### config.mk
export PLATFORM = asap7
export DESIGN_NAME = seq_signed_divider
export DESIGN_NICKNAME = d
export VERILOG_FILES = /design/src/rtl/seq_signed_divider.sv
export SDC_FILE = /design/constraint.sdc
export NUM_CORES = 1
export LEC_CHECK = 0
export BUFFER_PORTS_ARGS = -buffer_cell BUFx2_ASAP7_75t_R
export CAP_MARGIN = 20
export CORE_MARGIN = 1.5
export CORE_UTILIZATION = 60
export CORNER = BC
export CTS_CLUSTER_DIAMETER = 5
export DETAILED_ROUTE_END_ITERATION = 7
export MAX_ROUTING_LAYER = M5
export PLACE_DENSITY = 0.91
export SLEW_MARGIN = 20
export SYNTH_ARGS = -nofsm -noshare
export SYNTH_HDL_FRONTEND = slang
export SYNTH_SLANG_ARGS = --single-unit
### constraint.sdc
# times in ps, capacitances in fF
create_clock -name clk -period 520 [get_ports clk]
set_input_delay 26 -clock clk [delete_from_list [all_inputs] [get_ports clk]]
set_output_delay 26 -clock clk [all_outputs]
set_load 1 [all_outputs]
### src/rtl/seq_signed_divider.sv
// seq_signed_divider: iterative radix-2 restoring signed divider.
// Divides a 2*WIDTH-bit signed dividend by a WIDTH-bit signed divisor and
// produces one quotient bit per clock on operand magnitudes. The signs are
// applied afterwards.
// Optional macro SEQ_DIVIDER_EARLY_EXIT_EN: when |dividend| < |divisor|, the
// divider skips the iteration and returns quotient 0 with the dividend as
// the remainder.
module seq_signed_divider #(
  parameter int WIDTH = 32
) (
  input  logic                 clk,
  input  logic                 rst,
  input  logic                 in_valid,
  output logic                 in_ready,
  input  logic [2*WIDTH-1:0]   dividend,
  input  logic [WIDTH-1:0]     divisor,
  output logic                 out_valid,
  input  logic                 out_ready,
  output logic [WIDTH-1:0]     quotient,
  output logic [WIDTH-1:0]     remainder,
  output logic                 div_by_zero,
  output logic                 overflow
);

  localparam int CW = $clog2(WIDTH + 1);
  localparam logic [CW-1:0] LAST_STEP = CW'(WIDTH - 1);

  typedef enum logic [1:0] {IDLE, CALC, SIGN, DONE} state_t;

  state_t             r_state;
  logic [WIDTH-1:0]   r_part;
  logic [WIDTH-1:0]   r_quo;
  logic [WIDTH-1:0]   r_dvsr;
  logic               r_sign_q;
  logic               r_sign_r;
  logic [CW-1:0]      r_count;
  logic               r_out_valid;
  logic [WIDTH-1:0]   r_quotient;
  logic [WIDTH-1:0]   r_remainder;
  logic               r_dbz;
  logic               r_ovf;

  logic [2*WIDTH-1:0] w_dividend_mag;
  logic [WIDTH-1:0]   w_divisor_mag;
  logic               w_accept;
  logic               w_hi_ovf;
  logic [WIDTH:0]     w_shift;
  logic               w_ge;
  logic [WIDTH-1:0]   w_diff;
  logic [WIDTH-1:0]   w_q_signed;
  logic [WIDTH-1:0]   w_r_signed;
  logic               w_q_ovf;
`ifdef SEQ_DIVIDER_EARLY_EXIT_EN
  logic               w_small;
`endif

  // in_ready follows rst combinationally so it is low for the whole reset
  assign in_ready = (r_state == IDLE) && !rst;
  assign w_accept = in_valid && in_ready;

  // Operand magnitudes. The most negative divisor maps onto 2^(WIDTH-1),
  // which still fits in WIDTH unsigned bits.
  assign w_dividend_mag = dividend[2*WIDTH-1] ? -dividend : dividend;
  assign w_divisor_mag  = divisor[WIDTH-1]    ? -divisor  : divisor;

  // If the upper half is already >= divisor, the quotient needs more than WIDTH bits
  assign w_hi_ovf = (w_dividend_mag[2*WIDTH-1:WIDTH] >= w_divisor_mag);
`ifdef SEQ_DIVIDER_EARLY_EXIT_EN
  assign w_small  = (w_dividend_mag < {{WIDTH{1'b0}}, w_divisor_mag});
`endif

  // One restoring step: shift in the next dividend bit, then trial-subtract.
  // The partial remainder stays below the divisor, so the difference fits
  // in WIDTH bits.
  assign w_shift = {r_part, r_quo[WIDTH-1]};
  assign w_ge    = (w_shift >= {1'b0, r_dvsr});
  assign w_diff  = w_shift[WIDTH-1:0] - r_dvsr;

  // Apply the signs and check the representable range of the signed quotient
  assign w_q_signed = r_sign_q ? -r_quo  : r_quo;
  assign w_r_signed = r_sign_r ? -r_part : r_part;
  assign w_q_ovf    = r_sign_q ? (r_quo[WIDTH-1] && (|r_quo[WIDTH-2:0]))
                               : r_quo[WIDTH-1];

  assign out_valid   = r_out_valid;
  assign quotient    = r_quotient;
  assign remainder   = r_remainder;
  assign div_by_zero = r_dbz;
  assign overflow    = r_ovf;

  // Control FSM and datapath: accept with pre-checks, iterate, sign-fix, hold result
  always_ff @(posedge clk) begin
    if (rst) begin
      r_state     <= IDLE;
      r_part      <= '0;
      r_quo       <= '0;
      r_dvsr      <= '0;
      r_sign_q    <= 1'b0;
      r_sign_r    <= 1'b0;
      r_count     <= '0;
      r_out_valid <= 1'b0;
      r_quotient  <= '0;
      r_remainder <= '0;
      r_dbz       <= 1'b0;
      r_ovf       <= 1'b0;
    end else begin
      case (r_state)
        IDLE: begin
          if (w_accept) begin
            r_sign_q <= dividend[2*WIDTH-1] ^ divisor[WIDTH-1];
            r_sign_r <= dividend[2*WIDTH-1];
            r_dvsr   <= w_divisor_mag;
            r_part   <= w_dividend_mag[2*WIDTH-1:WIDTH];
            r_quo    <= w_dividend_mag[WIDTH-1:0];
            r_count  <= '0;
            if (divisor == '0) begin
              r_state     <= DONE;
              r_out_valid <= 1'b1;
              r_quotient  <= '1;
              r_remainder <= dividend[WIDTH-1:0];
              r_dbz       <= 1'b1;
              r_ovf       <= 1'b0;
            end
`ifdef SEQ_DIVIDER_EARLY_EXIT_EN
            else if (w_small) begin
              r_state     <= DONE;
              r_out_valid <= 1'b1;
              r_quotient  <= '0;
              r_remainder <= dividend[WIDTH-1:0];
              r_dbz       <= 1'b0;
              r_ovf       <= 1'b0;
            end
`endif
            else if (w_hi_ovf) begin
              r_state     <= DONE;
              r_out_valid <= 1'b1;
              r_quotient  <= '0;
              r_remainder <= '0;
              r_dbz       <= 1'b0;
              r_ovf       <= 1'b1;
            end else begin
              r_state <= CALC;
            end
          end
        end
        CALC: begin
          r_part  <= w_ge ? w_diff : w_shift[WIDTH-1:0];
          r_quo   <= {r_quo[WIDTH-2:0], w_ge};
          r_count <= r_count + CW'(1);
          if (r_count == LAST_STEP) begin
            r_state <= SIGN;
          end
        end
        SIGN: begin
          r_state     <= DONE;
          r_out_valid <= 1'b1;
          r_dbz       <= 1'b0;
          if (w_q_ovf) begin
            r_quotient  <= '0;
            r_remainder <= '0;
            r_ovf       <= 1'b1;
          end else begin
            r_quotient  <= w_q_signed;
            r_remainder <= w_r_signed;
            r_ovf       <= 1'b0;
          end
        end
        DONE: begin
          if (out_ready) begin
            r_state     <= IDLE;
            r_out_valid <= 1'b0;
          end
        end
        default: r_state <= IDLE;
      endcase
    end
  end

endmodule

### asap7_excerpts/config.mk
# Excerpt of asap7/config.mk
# The design's config.mk overrides what is set with ?=.
export DONT_USE_CELLS          = *x1p*_ASAP7* *xp*_ASAP7*
export DONT_USE_CELLS          += SDF* ICG*
export PLACE_DENSITY ?= 0.60
export MIN_ROUTING_LAYER       ?= M2
export MIN_CLK_ROUTING_LAYER   ?= M4
export MAX_ROUTING_LAYER       ?= M7
### asap7_excerpts/tech.lef
# Excerpt of asap7/lef/asap7_tech_1x_201209.lef
LAYER M1
  TYPE ROUTING ;
  DIRECTION VERTICAL ;
  PITCH 0.036 ;
  WIDTH 0.018 ;
END M1
LAYER M2
  TYPE ROUTING ;
  DIRECTION HORIZONTAL ;
  WIDTH 0.018 ;
  PITCH 0.045 0.036 ;
END M2
LAYER M3
  TYPE ROUTING ;
  DIRECTION VERTICAL ;
  PITCH 0.036 ;
  WIDTH 0.018 ;
END M3
LAYER M4
  TYPE ROUTING ;
  DIRECTION HORIZONTAL ;
  PITCH 0.048 ;
  WIDTH 0.024 ;
END M4
LAYER M5
  TYPE ROUTING ;
  DIRECTION VERTICAL ;
  PITCH 0.048 ;
  WIDTH 0.024 ;
END M5
LAYER M6
  TYPE ROUTING ;
  DIRECTION HORIZONTAL ;
  PITCH 0.064 ;
  WIDTH 0.032 ;
END M6
LAYER M7
  TYPE ROUTING ;
  DIRECTION VERTICAL ;
  PITCH 0.064 ;
  WIDTH 0.032 ;
  TYPE ROUTING ;
  DIRECTION VERTICAL ;
END M7
# Excerpt of asap7/lef/asap7sc7p5t_28_R_1x_220121a.lef
SITE asap7sc7p5t
  CLASS CORE ;
  SIZE 0.054 BY 0.270 ;
END asap7sc7p5t
### asap7_excerpts/setRC.tcl
# Excerpt of asap7/setRC.tcl
# kohm/um and fF/um, for estimates until the routed wires are extracted.
set_layer_rc -layer M2 -resistance 4.62311E-02 -capacitance 1.84542E-01
set_layer_rc -layer M3 -resistance 3.63251E-02 -capacitance 1.53955E-01
set_layer_rc -layer M4 -resistance 2.03083E-02 -capacitance 1.89434E-01
set_layer_rc -layer M5 -resistance 1.93005E-02 -capacitance 1.71593E-01
set_layer_rc -layer M6 -resistance 1.18619E-02 -capacitance 1.76146E-01
set_layer_rc -layer M7 -resistance 1.25311E-02 -capacitance 1.47030E-01
set_wire_rc -signal -resistance 3.23151E-02 -capacitance 1.73323E-01
set_wire_rc -clock -resistance 5.13971E-02 -capacitance 1.44549E-01
### asap7_excerpts/cells.lib
/* An excerpt, not the whole library; the values are those that the flow read. It holds, for a
   selection of cell families, the type with the most instances after synthesis of run 1. Some cells
   of the worst setup path after layout of run 1 are included. Delay tables are given for some arcs
   of that path. Where several tables fit an arc's edges, the slowest sets its delay; tables that
   set no delay on this path are left out. The other tables are samples, cut to their first index
   points. Units and nominal conditions, the same in each file, are given once. Everything else is
   left out. */
/* asap7/lib/NLDM/asap7sc7p5t_AO_RVT_FF_nldm_211120.lib.gz */
library (asap7sc7p5t_AO_RVT_FF_nldm_211120) {
  delay_model : table_lookup;
  capacitive_load_unit (1,ff);
  leakage_power_unit : "1pW";
  time_unit : "1ps";
  voltage_unit : "1V";
  nom_temperature : 0;
  nom_voltage : 0.77;
  operating_conditions (PVT_0P77V_0C) {
    process : 1;
    temperature : 0;
    voltage : 0.77;
  }
  lu_table_template (delay_template_7x7_x1) {
    variable_1 : input_net_transition;
    variable_2 : total_output_net_capacitance;
  }
  cell (AOI221x1_ASAP7_75t_R) {
    area : 0.20412;
    pin (Y) {
      direction : output;
      function : "(!A1 * !B1 * !C) + (!A1 * !B2 * !C) + (!A2 * !B1 * !C) + (!A2 * !B2 * !C)";
      timing () {
        related_pin : "B1";
        timing_sense : negative_unate;
        timing_type : combinational;
        when : "(A1 * !A2 * B2 * !C)";
        cell_rise (delay_template_7x7_x1) {
          index_1 ("5, 10, 20, 40, 80, 160, 320");
          index_2 ("0.72, 1.44, 2.88, 5.76, 11.52, 23.04, 46.08");
          values ( \
            "9.53619, 12.3311, 17.825, 28.721, 50.4364, 93.8183, 180.602", \
            "10.6883, 13.521, 19.0376, 29.9566, 51.6873, 95.074, 181.852", \
            "12.5354, 15.7344, 21.3825, 32.3449, 54.0567, 97.5493, 184.264", \
            "15.1221, 18.9348, 25.5166, 37.1436, 58.953, 102.34, 189.198", \
            "18.5465, 23.4652, 31.52, 45.2194, 68.6079, 112.186, 198.767", \
            "22.8264, 29.086, 39.6452, 56.8655, 84.7131, 131.614, 218.529", \
            "28.2303, 36.4586, 50.1215, 72.3185, 107.282, 162.604, 256.908" \
          );
        }
      }
    }
    pin (A1) {
      direction : input;
      capacitance : 0.975663;
      rise_capacitance : 0.958602;
      fall_capacitance : 0.975663;
    }
    pin (A2) {
      direction : input;
      capacitance : 0.929709;
      rise_capacitance : 0.919729;
      fall_capacitance : 0.929709;
    }
    pin (B1) {
      direction : input;
      capacitance : 0.978058;
      rise_capacitance : 0.962469;
      fall_capacitance : 0.978058;
    }
    pin (B2) {
      direction : input;
      capacitance : 0.937198;
      rise_capacitance : 0.927948;
      fall_capacitance : 0.937198;
    }
    pin (C) {
      direction : input;
      capacitance : 0.953341;
      rise_capacitance : 0.953341;
      fall_capacitance : 0.952166;
    }
  }
}
/* asap7/lib/NLDM/asap7sc7p5t_INVBUF_RVT_FF_nldm_220122.lib.gz */
library (asap7sc7p5t_INVBUF_RVT_FF_nldm_211120) {
  cell (INVx1_ASAP7_75t_R) {
    area : 0.04374;
    leakage_power () {
      value : 32.6162;
    }
    pin (Y) {
      direction : output;
      function : "!A";
    }
    pin (A) {
      direction : input;
      capacitance : 0.683716;
      rise_capacitance : 0.683678;
      fall_capacitance : 0.683716;
    }
  }
}
/* asap7/lib/NLDM/asap7sc7p5t_SIMPLE_RVT_FF_nldm_211120.lib.gz */
library (asap7sc7p5t_SIMPLE_RVT_FF_nldm_250407) {
  lu_table_template (delay_template_7x7) {
    variable_1 : input_net_transition;
    variable_2 : total_output_net_capacitance;
  }
  power_lut_template (power_template_7x7) {
    variable_1 : input_transition_time;
    variable_2 : total_output_net_capacitance;
  }
  cell (AND4x1_ASAP7_75t_R) {
    area : 0.10206;
    pin (Y) {
      direction : output;
      function : "(A * B * C * D)";
      timing () {
        related_pin : "C";
        timing_sense : positive_unate;
        timing_type : combinational;
        cell_rise (delay_template_7x7) {
          index_1 ("5, 10, 20, 40, 80, 160, 320");
          index_2 ("0.72, 1.44, 2.88, 5.76, 11.52, 23.04, 46.08");
          values ( \
            "21.228, 24.1138, 28.9572, 37.3467, 52.886, 83.1932, 143.601", \
            "21.9798, 24.868, 29.7015, 38.0986, 53.6316, 83.9564, 144.355", \
            "23.4164, 26.2972, 31.1271, 39.5331, 55.0666, 85.3881, 145.799", \
            "25.615, 28.5882, 33.5261, 42.048, 57.6613, 87.979, 148.364", \
            "29.1102, 32.1489, 37.1619, 45.7675, 61.5482, 92.0354, 152.426", \
            "34.3787, 37.5717, 42.7477, 51.4943, 67.2519, 97.8454, 158.496", \
            "41.9928, 45.6135, 51.1884, 60.309, 76.4172, 107.058, 167.746" \
          );
        }
      }
    }
    pin (A) {
      direction : input;
      capacitance : 0.65759;
      rise_capacitance : 0.656388;
      fall_capacitance : 0.65759;
    }
    pin (B) {
      direction : input;
      capacitance : 0.613859;
      rise_capacitance : 0.613859;
      fall_capacitance : 0.603316;
    }
    pin (C) {
      direction : input;
      capacitance : 0.612111;
      rise_capacitance : 0.612111;
      fall_capacitance : 0.600632;
    }
    pin (D) {
      direction : input;
      capacitance : 0.630056;
      rise_capacitance : 0.630056;
      fall_capacitance : 0.617848;
    }
  }
  cell (XNOR2x2_ASAP7_75t_R) {
    area : 0.16038;
    cell_leakage_power : 154.365;
    leakage_power () {
      value : 154.365;
    }
    pin (Y) {
      direction : output;
      function : "(A * B) + (!A * !B)";
      internal_power () {
        related_pin : "B";
        rise_power (power_template_7x7) {
          index_1 ("5, 10");
          index_2 ("1.44, 2.88");
          values ( \
            "1.28126, 1.30148", \
            "1.26902, 1.28803" \
          );
        }
      }
    }
    pin (A) {
      direction : input;
      capacitance : 1.08224;
      rise_capacitance : 1.07583;
      fall_capacitance : 1.08224;
    }
    pin (B) {
      direction : input;
      capacitance : 1.01434;
      rise_capacitance : 1.01434;
      fall_capacitance : 0.918217;
    }
  }
}
/* asap7/lib/NLDM/asap7sc7p5t_SEQ_RVT_FF_nldm_220123.lib */
library (asap7sc7p5t_SEQ_RVT_FF_nldm_220123) {
  power_lut_template (passive_power_template_7x1) {
    variable_1 : input_transition_time;
  }
  cell (DFFHQNx1_ASAP7_75t_R) {
    area : 0.2916;
    leakage_power () {
      value : 150.698;
    }
    pin (QN) {
      direction : output;
      function : "IQN";
    }
    pin (CLK) {
      direction : input;
      capacitance : 0.52201;
      rise_capacitance : 0.517449;
      fall_capacitance : 0.52201;
      internal_power () {
        when : "(!D * !QN)";
        fall_power (passive_power_template_7x1) {
          index_1 ("5, 10");
          values ( \
            "0.729938, 0.724046" \
          );
        }
      }
    }
    pin (D) {
      direction : input;
      capacitance : 0.62135;
      rise_capacitance : 0.62135;
      fall_capacitance : 0.619256;
    }
    ff (IQN,IQNN) {
      clocked_on : "CLK";
      next_state : "!D";
    }
  }
}
* Use of the excerpt's cells after synthesis of run 1
** Instances and area
- XNOR2x2 :: number 177, area 28.387 µm²
- DFFHQNx1 :: number 173, area 50.447 µm²
- INVx1 :: number 161, area 7.042 µm²
- AOI221x1 :: number 93, area 18.983 µm²
- AND4x1 :: number 33, area 3.368 µm²
- types not in the excerpt (41) :: number 1267, area 133.349 µm²
- total :: number 1904, area 241.576 µm²

* Worst setup path after layout of run 1, arc by arc
With extracted wires. A load is pins plus wire; the timer also models wire resistance, so a delay can differ from the table's value at that load.
** Launch
- Kind :: register to register
- Clock arrival at the launching flip-flop :: 67.1 ps
** Arcs
- DFFHQNx1 :: timing arc CLK -> QN, edge in and out rise -> rise, input wire delay 0.0 ps, slew at the input 17.0 ps, load 5.09 fF, arc delay 52.7 ps
- AND4x1 :: timing arc B -> Y, edge in and out rise -> rise, input wire delay 0.5 ps, slew at the input 39.6 ps, load 2.71 fF, arc delay 33.5 ps
- AND3x1 :: timing arc C -> Y, edge in and out rise -> rise, input wire delay 0.3 ps, slew at the input 23.0 ps, load 3.58 fF, arc delay 28.1 ps
- AND3x1 :: timing arc B -> Y, edge in and out rise -> rise, input wire delay 0.4 ps, slew at the input 26.7 ps, load 3.61 fF, arc delay 29.5 ps
- AND5x1 :: timing arc E -> Y, edge in and out rise -> rise, input wire delay 0.2 ps, slew at the input 26.7 ps, load 6.99 fF, arc delay 47.8 ps
- AND4x1 :: timing arc C -> Y, edge in and out rise -> rise, input wire delay 2.2 ps, slew at the input 51.5 ps, load 3.96 fF, arc delay 37.6 ps
- AND5x1 :: timing arc D -> Y, edge in and out rise -> rise, input wire delay 0.5 ps, slew at the input 30.8 ps, load 3.65 fF, arc delay 40.1 ps
- INVx1 :: timing arc A -> Y, edge in and out rise -> fall, input wire delay 0.5 ps, slew at the input 29.7 ps, load 0.74 fF, arc delay 8.4 ps
- OR3x1 :: timing arc C -> Y, edge in and out fall -> fall, input wire delay 0.1 ps, slew at the input 10.2 ps, load 2.47 fF, arc delay 26.0 ps
- AOI21x1 :: timing arc A2 -> Y, edge in and out fall -> rise, input wire delay 0.5 ps, slew at the input 20.3 ps, load 13.71 fF, arc delay 42.4 ps
- BUFx3 :: timing arc A -> Y, edge in and out rise -> rise, input wire delay 3.6 ps, slew at the input 91.3 ps, load 14.17 fF, arc delay 35.5 ps
- AOI221x1 :: timing arc B2 -> Y, edge in and out rise -> fall, input wire delay 4.0 ps, slew at the input 36.9 ps, load 2.24 fF, arc delay 21.9 ps
- AOI221x1 :: timing arc B1 -> Y, edge in and out fall -> rise, input wire delay 0.6 ps, slew at the input 45.2 ps, load 1.03 fF, arc delay 17.2 ps
** At the end point
- Data arrival time :: 501.3 ps
- Required time :: 570.0 ps
- Setup slack :: 68.7 ps

==> impl_metrics.env, run 1 <==
export IMPL_synth_nets=2005
export IMPL_drive_above_1_share_pct=45.59
export IMPL_crit_chain="AND4x1 > AND3x1 > AND3x1 > AND5x1 > AND4x1 > AND5x1 > INVx1 > OR3x1 > AOI21x1 > BUFx3 > AOI221x1 > AOI221x1"
export IMPL_num_rows=73
export IMPL_grt_use_m2_pct=32.91
export IMPL_insertion_delay_ps=68
export IMPL_routed_wl_mm=6.624
export IMPL_drt_m2_wl_mm=2.153
export IMPL_m4_usage_pct=4.716
export IMPL_peakVddDrop_mv=4.433
export IMPL_finalCriticalPeriod_ps=451.3
export IMPL_grtUsageTotal_pct=18.79
export IMPL_r2r_start="r_quo[1]$_SDFFE_PP0P_"
export IMPL_synth_cell_types=46
export IMPL_core_um2=394.9
export IMPL_place_area_um2=249.8
export IMPL_finalCritPeriodShare_pct=86.79
export IMPL_power_total_mw=3.032
export IMPL_outcome="finished, final reports clean"
export IMPL_hold_end="r_quo[5]$_SDFFE_PP0P_"
export IMPL_drc=0
export IMPL_leakage_nw=166.3
export IMPL_htreeDepth=4
export IMPL_wl_per_cell_um=2.985
export IMPL_wl_m4_mm=1.109
export IMPL_die_area_um2=532.0
export IMPL_clk_path_buf_depth=2
export IMPL_clock_sinks=173
export IMPL_portBuffers=167
export IMPL_postCtsSetupRepairBufs=0
export IMPL_holdCritPathClass="input port to flop"
export IMPL_final_nets=2161
export IMPL_critPathMaxFanout=13
export IMPL_synth_top_area_share_pct=20.88
export IMPL_ys_warnings_count=1
export IMPL_dr_total_vias=20160
export IMPL_cts_root_buf="BUFx4"
export IMPL_vias_per_cell=9.085
export IMPL_cts_tree="done"
export IMPL_fillers=1674
export IMPL_timing_final_ws_setup_ps=68.68
export IMPL_post_cts_resized=0
export IMPL_ys_ff_latch=173
export IMPL_grt_pass1_vias=17700
export IMPL_path_class="flop to flop"
export IMPL_use_m3_pct=28.66
export IMPL_cts_inserted_buffers=17
export IMPL_finalSetupViolCount=0
export IMPL_cp_slowest_cell="DFFHQNx1"
export IMPL_drt_pass1_iterations=4
export IMPL_r2r_slack_ps=69
export IMPL_timing_hold_violations_final=0
export IMPL_place_hpwl_mm=5.003
export IMPL_drv_slew=0
export IMPL_drt_iter0_drc=601
export IMPL_grt_ovfl_total=0
export IMPL_holdPathStages=2
export IMPL_yosysTopAreaCell="DFFHQNx1"
export IMPL_grt_max_degree=96
export IMPL_power_density_nw_per_um2=11570
export IMPL_clk_pin_slew_ps=17
export IMPL_grt_most_used_layer="M2"
export IMPL_synth_avg_cell_area_um2=0.1269
export IMPL_antenna_cells=0
export IMPL_start_kind="flop"
export IMPL_wl_m3_mm=3.114
export IMPL_end_kind="flop"
export IMPL_netlist_area_um2=241.6
export IMPL_yosysSeqAreaShare_pct=20.88
export IMPL_syn_inst=1904
export IMPL_dp_slack_ps=48.84
export IMPL_worst_slew_pin_slew_ps=270.9
export IMPL_max_freq_mhz=2216
export IMPL_min_delay_start="rst"
export IMPL_fin_skew_ps=5.790
export IMPL_critical_path_arrival_ps=501
export IMPL_setup_tns_ps=0
export IMPL_grt_pass1_wl_mm=9.851
export IMPL_cpPeakStageDelay_ps=53
export IMPL_cap_violations=0
export IMPL_gp_congestion=0.7287
export IMPL_rsz0062_at_grt="false"
export IMPL_ys_top_cells_by_area="DFFHQNx1 21%, XNOR2x2 12%, AOI221x1 7.9%"
export IMPL_ant_nets=0
export IMPL_start_util_pct=61.18
export IMPL_slew_headroom_pct=15.34
export IMPL_final_cell_area_um2=262.0
export IMPL_r2r_cells=12
export IMPL_fp_dieH_um=23.07
export IMPL_cp_required_ps=570
export IMPL_die_x_um=23.07
export IMPL_num_io_pins=168
export IMPL_area_delta_synth_final_pct=8.450
export IMPL_reg2reg_to="remainder[23]$_SDFFE_PP0P_"
## layer usage
metal,vias up,share of wire (%)
M6,0,0
M5,0,3.7
M4,201,17
M7,-,0
M3,1962,47
M1,7220,-
M2,10780,33
## synth_stat cells, drive strengths merged
cell,number
AOI221,93
AOI211,24
AND5,10
OA222,22
NAND3,3
AOI22,4
OA22,1
AO21,133
NAND2,65
OA31,20
OR4,58
AO31,9
BUF,134
NOR2,67
AO22,5
MAJ,20
OR2,50
OA211,69
OA33,1
AND3,76
OR5,11
FA,1
AOI21,29
OAI21,49
OA21,90
NOR3,12
OAI22,4
XNOR2,177
INV,161
AND4,33
OR3,105
AO221,11
DFFHQN,173
AO211,4
XOR2,53
AND2,115
AO32,12
## critical path, delay by kind of cell, from the launching register on
family | cells | cell delay, ps
AND/OR/NAND/NOR | 7 | 243
AO/OA/AOI/OAI | 3 | 82
flip-flops | 1 | 53
buffers and inverters | 2 | 44
## repair_timing
action | 4_1_cts | 5_1_grt
setup endpoints to repair | 0 | 0
hold buffers | 82 | 0
hold endpoints to repair | 75 | 0
## cell usage in the layout (no fill, tap or decap), types with 6 or more instances in the layout
master    instances
BUFx2           248
XNOR2x2         177
DFFHQNx1        173
INVx1           161
AO21x1          131
AND2x2          114
OR3x1           102
AOI221x1         93
OA21x2           90
AND3x1           74
OA211x2          69
NOR2x1           67
NAND2x1          64
OR4x1            55
XOR2x2           53
OR2x2            50
OAI21x1          49
AND4x1           33
AOI21x1          29
AOI211x1         24
OA222x2          22
MAJx2            20
OA31x2           20
BUFx3            20
BUFx10           16
AO32x1           12
NOR3x1           12
AO221x1          11
OR5x1            11
AND5x1           10
AO31x2            9
INVx6             6
## logic make-up (layout without fill, tap and decap cells)
family          Yosys count  after routing  share of synthesized area [%]
buf+inv                 295            464                          7.212
simple gates            605            605                          23.36
flops                   173            173                          20.88
fa+ha+maj                21             21                          1.171
compound gates          580            580                          32.10
xor+xnor                230            230                          15.27
## area by class of cell
type | count | area, um^2 | share of cell area [%]
Sequential cell | 173 | 50.45 | 19.26
Clock buffer | 21 | 4.709 | 1.798
Timing Repair Buffer | 271 | 20.27 | 7.736
Tap cell | 146 | 4.257 | 1.625
Clock inverter | 11 | 1.545 | 0.5899
Inverter | 161 | 7.042 | 2.688
Multi-Input combinational cell | 1436 | 173.7 | 66.31
## power breakdown
part | switching, mW | internal, mW | total [mW]
combinational | 0.807 | 0.919 | 1.73
sequential | 0.133 | 0.661 | 0.794
clock | 0.232 | 0.279 | 0.511
total | 1.17 | 1.86 | 3.03
## sequential cells by signal, indices dropped and copies added (netlist names)
signal / flops
r_count: 6
out_valid: 1
r_quo: 32
r_sign_q: 1
div_by_zero: 1
r_part: 32
r_dvsr: 32
overflow: 1
r_state: 2
remainder: 32
quotient: 32
r_sign_r: 1
## worst max path at each step
stage / startpoint / end / slack [ps] / cells after the start
6_report: r_quo[1]$_SDFFE_PP0P_ / remainder[23]$_SDFFE_PP0P_ / 69 / 12
5_1_grt: r_quo[1]$_SDFFE_PP0P_ / remainder[23]$_SDFFE_PP0P_ / 68 / 12
4_1_cts: r_quo[1]$_SDFFE_PP0P_ / remainder[23]$_SDFFE_PP0P_ / 85 / 12
3_5_place_dp: dividend[15] / quotient[7]$_SDFFE_PP0P_ / 49 / 15
3_3_place_gp: dividend[16] / div_by_zero$_SDFFE_PP0P_ / 59 / 15
2_1_floorplan: r_part[0]$_SDFFE_PP0P_ / remainder[31]$_SDFFE_PP0P_ / 123 / 13
## stage by stage
| stage | utilization, % | hold WS [ps] | std cells |
|---|---|---|---|
| after floorplan | - | 29.58 | 1904 |
| after global placement | 63.25 | 42.34 | 2105 |
| after detailed placement | 63.25 | 42.27 | 2105 |
| after CTS | 66.35 | 0.1576 | 2219 |
| after global routing | 66.35 | 1.086 | 2219 |
| final | 66.35 | 1.424 | 2219 |
(Power assumes the default switching activity.)
==> run 2, diff against run 1 <==
Settings changed: ABC_AREA set to 1.
==> impl_metrics.env, run 2 <==
export IMPL_async_flop_share_pct=0
export IMPL_worst_slew_pin_slew_ps=203.6
export IMPL_cp_slowest_cell="DFFHQNx1"
export IMPL_num_io_pins=168
export IMPL_cpPeakStageDelay_ps=55
export IMPL_wl_m4_um=998
export IMPL_clock_sinks=173
export IMPL_die_x_um=24.42
export IMPL_post_cts_resized=0
export IMPL_holdPathStages=4
export IMPL_insertion_delay_ps=64
export IMPL_synth_simple_area_share_pct=32.08
export IMPL_drv_slew=0
export IMPL_synth_top_area_share_pct=18.32
export IMPL_ys_top_cells_by_area="DFFHQNx1 18%, NOR2x1 13%, OAI21x1 10%"
export IMPL_power_total_mw=4.622
export IMPL_drt_iter0_drc=452
export IMPL_core_um2=450.3
export IMPL_vias_per_cell=7.889
export IMPL_finalSetupViolCount=0
export IMPL_grtUsageTotal_pct=18.19
export IMPL_r2r_cells=14
export IMPL_wl_m3_mm=3.556
export IMPL_netlist_area_um2=275.3
export IMPL_synthFlopType="DFFHQNx1"
export IMPL_final_nets=2696
export IMPL_final_cell_area_um2=293.8
export IMPL_area_delta_synth_final_pct=6.731
export IMPL_place_hpwl_mm=5.627
export IMPL_highest_layer="M5"
export IMPL_path_class="flop to flop"
export IMPL_drt_m2_wl_mm=2.157
export IMPL_cts_tree="done"
export IMPL_power_frac_seq_pct=21.2
export IMPL_hold_end="r_dvsr[8]$_SDFFE_PP0P_"
export IMPL_netSwitchingPower_mw=2.028
export IMPL_power_density_nw_per_um2=15730
export IMPL_die_area_um2=596.3
export IMPL_setup_tns_ps=0
export IMPL_synth_comb_area_leader="simple AND/OR/NAND/NOR gates"
export IMPL_cp_common_cell="NOR2x1"
export IMPL_synth_xor_area_share_pct=11.72
export IMPL_netSwitchingFraction_pct=43.89
export IMPL_cp_required_ps=569
export IMPL_outcome="finished, final reports clean"
export IMPL_synth_nets=2602
export IMPL_end_kind="flop"
export IMPL_synth_avg_cell_area_um2=0.1101
export IMPL_num_rows=78
export IMPL_yosysSeqAreaShare_pct=18.32
export IMPL_finalCriticalPeriod_ps=427.3
export IMPL_ys_ff_latch=173
export IMPL_holdCritPathClass="input port to flop"
export IMPL_peakVddDrop_mv=7.604
export IMPL_start_util_pct=61.13
export IMPL_postCtsSetupRepairBufs=0
export IMPL_start_kind="flop"
export IMPL_clk_pin_slew_ps=15
export IMPL_routed_wl_mm=6.973
export IMPL_final_cell_mix="422 x NOR2x1, 330 x INVx1, 271 x NAND2x1, 242 x OAI21x1, 220 x AO21x1"
export IMPL_max_freq_mhz=2340
export IMPL_place_area_um2=284.5
export IMPL_gp_congestion=0.7792
export IMPL_final_common_cell="NOR2x1"
export IMPL_seqCellArea_um2=50.45
export IMPL_dr_total_vias=21800
export IMPL_htreeDepth=4
export IMPL_cap_violations=0
export IMPL_synthTopCellsByCount="422 x NOR2x1, 333 x INVx1, 271 x NAND2x1"
export IMPL_internal_power_mw=2.593
export IMPL_synth_compound_area_share_pct=28.35
export IMPL_ant_nets=0
export IMPL_timing_hold_violations_final=0
export IMPL_portBuffers=167
export IMPL_pwr_share_comb_pct=63.8
export IMPL_drc=0
export IMPL_synth_most_common_cell="NOR2x1"
export IMPL_min_delay_start="divisor[8]"
export IMPL_drive_above_1_share_pct=23.90
export IMPL_multiInputGateArea_um2=199.5
export IMPL_pwr_share_clk_pct=15.0
export IMPL_cts_root_buf="BUFx8"
export IMPL_fin_skew_ps=7.537
export IMPL_antenna_cells=0
export IMPL_critPathMaxFanout=20
export IMPL_synth_cell_types=38
export IMPL_grt_ovfl_total=0
export IMPL_synth_fa_ha_area_share_pct=0.3125
export IMPL_wl_per_cell_um=2.524
export IMPL_drt_pass1_iterations=4
export IMPL_rsz0062_at_grt="false"
export IMPL_fillers=2063
export IMPL_grt_pass1_vias=20070
export IMPL_reg2reg_to="remainder[21]$_SDFFE_PP0P_"
export IMPL_r2r_slack_ps=93
export IMPL_ys_warnings_count=1
export IMPL_finalCritPeriodShare_pct=82.18
export IMPL_yosysTopAreaCell="DFFHQNx1"
export IMPL_grt_max_degree=51
export IMPL_critical_path_arrival_ps=476
export IMPL_r2r_start="r_quo[0]$_SDFFE_PP0P_"
export IMPL_syn_inst=2501
export IMPL_crit_chain="AND3x1 > AND4x1 > AND3x1 > AND2x2 > NAND2x1 > NOR2x1 > AND4x1 > NAND2x1 > NOR3x1 > OAI21x1 > BUFx6f > OAI21x1 > NOR2x1 > NOR2x1"
export IMPL_slew_headroom_pct=36.37
export IMPL_leakage_nw=187.2
export IMPL_cts_inserted_buffers=17
export IMPL_grt_pass1_wl_mm=10.62
export IMPL_fp_dieH_um=24.42
export IMPL_clk_path_buf_depth=2
==> run 2: cell count changes in the layout (fill, tap and decap cells not counted), sizes merged, moves of 106 or more <==
cell / previous run / this run
NAND2: 65 / 280
AOI21: 29 / 142
NOR2: 67 / 430
XNOR2: 177 / 71
INV: 171 / 338
OAI21: 49 / 242
==> run 2: final cells by class <==
type                       instances  share of cell area (%)
clock buffer                      26                   2.734
clock inverter                     5                  0.2531
timing repair buffer             204                   5.404
sequential                       173                   17.17
multi-input combinational       1865                   67.90
inverter                         334                   4.997
tap                              156                   1.548
==> run 2: worst max-delay path, delay by kind of cell, from the launching register on <==
kind,cells,cell delay [ps]
AND/OR/NAND/NOR,11,232
AO/OA/AOI/OAI,2,65
flip-flops,1,55
buffers and inverters,1,40
==> run 2: power by group through the flow <==
stage / clock network (mW) / logic [mW] / registers (mW)
finish: 0.692 / 2.95 / 0.980
global route: 0.705 / 3.04 / 0.989
CTS: 0.691 / 2.92 / 0.976
detailed placement: 0 / 2.90 / 0.991
global placement: 0 / 2.86 / 0.987
floorplan: 0 / 2.65 / 0.908
==> run 2: what timing repair did <==
action	4_1_cts	5_1_grt
hold buffers	8	0
endpoints found under the setup margin	0	0
endpoints found under the hold margin	9	0
==> run 2: per-stage QoR <==
step / utilization [%] / hold WS [ps] / worst slack (ps) / cells
floorplan: - / 31.20 / 170.5 / 2501
detailed placement: 63.17 / 36.56 / 87.24 / 2724
global placement: 63.17 / 36.23 / 94.50 / 2724
finish: 65.25 / 1.342 / 92.67 / 2763
CTS: 65.25 / 0.2387 / 105.8 / 2763
global route: 65.25 / 2.830 / 87.28 / 2763
==> run 2: worst max path at each step <==
stage | startpoint | cells past startpoint | to | slack, ps
6_report | r_quo[0]$_SDFFE_PP0P_ | 14 | remainder[21]$_SDFFE_PP0P_ | 93
2_1_floorplan | dividend[10] | 20 | quotient[10]$_SDFFE_PP0P_ | 170
4_1_cts | r_quo[0]$_SDFFE_PP0P_ | 14 | remainder[17]$_SDFFE_PP0P_ | 106
3_3_place_gp | dividend[0] | 19 | remainder[6]$_SDFFE_PP0P_ | 95
3_5_place_dp | dividend[63] | 18 | remainder[27]$_SDFFE_PP0P_ | 87
5_1_grt | r_quo[0]$_SDFFE_PP0P_ | 14 | remainder[16]$_SDFFE_PP0P_ | 87
==> run 2: layer usage <==
metal	vias to the layer above	GRT usage, %
M3	1821	30.38
M4	205	3.618
M7	-	-
M1	8226	-
M6	0	-
M5	0	3.684
M2	11550	29.87
==> run 2: kinds of logic after synthesis <==
group / after synthesis
compound gates: 722
xor+xnor: 201
fa+ha+maj: 6
buf+inv: 463
flops: 173
simple gates: 936
==> run 3, diff against run 2 <==
Settings changed: CORE_UTILIZATION 60 to 56, PLACE_DENSITY 0.91 to 0.89.
Clock period 520 ps to 340 ps, I/O delays scaled along.
==> impl_metrics.env, run 3 (synthesis results as in run 2) <==
export IMPL_outcome="finished, final reports clean"
export IMPL_worst_slew_pin_slew_ps=287.9
export IMPL_holdPathStages=6
export IMPL_fin_skew_ps=6.094
export IMPL_cts_inserted_buffers=17
export IMPL_drt_iter0_drc=379
export IMPL_start_util_pct=56.86
export IMPL_peakVddDrop_mv=10.41
export IMPL_drt_pass1_iterations=4
export IMPL_r2r_cells=16
export IMPL_r2r_slack_ps=3
export IMPL_place_inst=3072
export IMPL_grt_max_degree=64
export IMPL_drc=0
export IMPL_num_rows=81
export IMPL_power_total_mw=7.352
export IMPL_ant_nets=0
export IMPL_power_density_nw_per_um2=22470
export IMPL_portBuffers=167
export IMPL_setup_tns_ps=0
export IMPL_wl_per_cell_um=2.473
export IMPL_cts_root_buf="BUFx8"
export IMPL_vias_per_cell=7.556
export IMPL_finalCritPeriodShare_pct=99.26
export IMPL_start_kind="flop"
export IMPL_final_nets=3060
export IMPL_path_class="flop to flop"
export IMPL_drive_above_1_share_pct=33.58
export IMPL_antenna_cells=0
export IMPL_fin_cells=3134
export IMPL_clk_path_buf_depth=2
export IMPL_htreeDepth=4
export IMPL_routed_wl_mm=7.750
export IMPL_die_area_um2=633.6
export IMPL_final_common_cell="NOR2x1"
export IMPL_num_io_pins=168
export IMPL_grt_ovfl_total=0
export IMPL_finalCriticalPeriod_ps=337.5
export IMPL_critical_path_arrival_ps=389
export IMPL_insertion_delay_ps=63
export IMPL_final_cell_mix="420 x NOR2x1, 344 x BUFx3, 330 x INVx1, 270 x NAND2x1, 242 x OAI21x1"
export IMPL_area_delta_synth_final_pct=18.82
export IMPL_core_um2=484.2
export IMPL_max_freq_mhz=2963
export IMPL_die_x_um=25.17
export IMPL_finalSetupViolCount=0
export IMPL_cp_required_ps=392
export IMPL_cap_violations=0
export IMPL_end_kind="flop"
export IMPL_leakage_nw=220.7
export IMPL_cts_tree="done"
export IMPL_grtUsageTotal_pct=18.61
export IMPL_grt_pass1_wl_mm=11.61
export IMPL_clk_pin_slew_ps=12
export IMPL_slew_headroom_pct=10.03
export IMPL_holdCritPathClass="input port to flop"
export IMPL_grt_pass1_vias=21900
export IMPL_fp_dieH_um=25.17
export IMPL_timing_hold_violations_final=0
export IMPL_place_hpwl_mm=6.159
export IMPL_drv_slew=0
export IMPL_clock_sinks=173
export IMPL_dr_total_vias=23680
export IMPL_critPathMaxFanout=27
export IMPL_gp_congestion=0.7302
[run 3: through the flow]
step | hold slack, ps | instance area (um^2) | utilization (%) | worst slack, ps
finish | 2.288 | 327.1 | 67.56 | 2.506
global route | 1.275 | 327.1 | 67.56 | -2.688
CTS | 0.07186 | 325.7 | 67.26 | 0.3001
detailed placement | 36.15 | 315.9 | 65.23 | -36.94
global placement | 36.24 | 315.9 | 65.23 | -28.34
floorplan | 22.20 | 275.6 | - | -2.573
[run 3: worst paths after layout]
kind,endpoint,from
worst min-delay path,remainder[1]$_SDFFE_PP0P_,dividend[1]
worst min register to register,out_valid$_SDFFE_PP0P_,out_valid$_SDFFE_PP0P_
worst max-delay path,r_part[8]$_SDFFE_PP0P_,r_part[2]$_SDFFE_PP0P_
worst max register to register,r_part[8]$_SDFFE_PP0P_,r_part[2]$_SDFFE_PP0P_
[run 3: metal layers]
layer  wire (um)  track usage (%)
M2          2311            29.17
M3          3987            31.46
M4          1084            3.923
M5           367            4.426
M6             0                -
M7             0                -
[run 3: report_power, final]
group / total (mW) / internal (mW) / switching (mW)
sequential: 1.40 / 1.21 / 0.186
clock: 1.01 / 0.639 / 0.366
combinational: 4.95 / 2.29 / 2.66
total: 7.35 / 4.14 / 3.21
[run 3: area by class of cell]
cell class	count	area [um^2]
Multi-Input combinational cell	1865	199.7
Timing Repair Buffer	568	49.21
Fill cell	1927	157.1
Clock buffer	25	7.392
Tap cell	162	4.724
Sequential cell	173	50.49
Inverter	334	14.68
Clock inverter	7	0.8894
[run 3: worst max-delay path, cell delays in order, from the launching register on]
cell      delay, ps
DFFHQNx2         49
INVx1            14
NAND2x1          17
NAND2x1          12
INVx1            13
NAND2x1           9
OAI21x1          14
AOI21x1          15
OA21x2           22
OAI21x1          17
AOI21x1          14
OAI21x1          19
AOI21x1          15
BUFx6f           19
AO21x1           26
AO21x1           18
AOI21x1          10
[run 3: repair_timing]
| item | 4_1_cts | 5_1_grt |
|---|---|---|
| hold endpoints to repair | 28 | 0 |
| gates cloned | 0 | 2 |
| hold buffers | 20 | 0 |
| pin swaps | 1 | 11 |
| setup buffers | 0 | 8 |
| gates resized for setup | 1 | 17 |
| endpoints found under the setup margin | 14 | 59 |
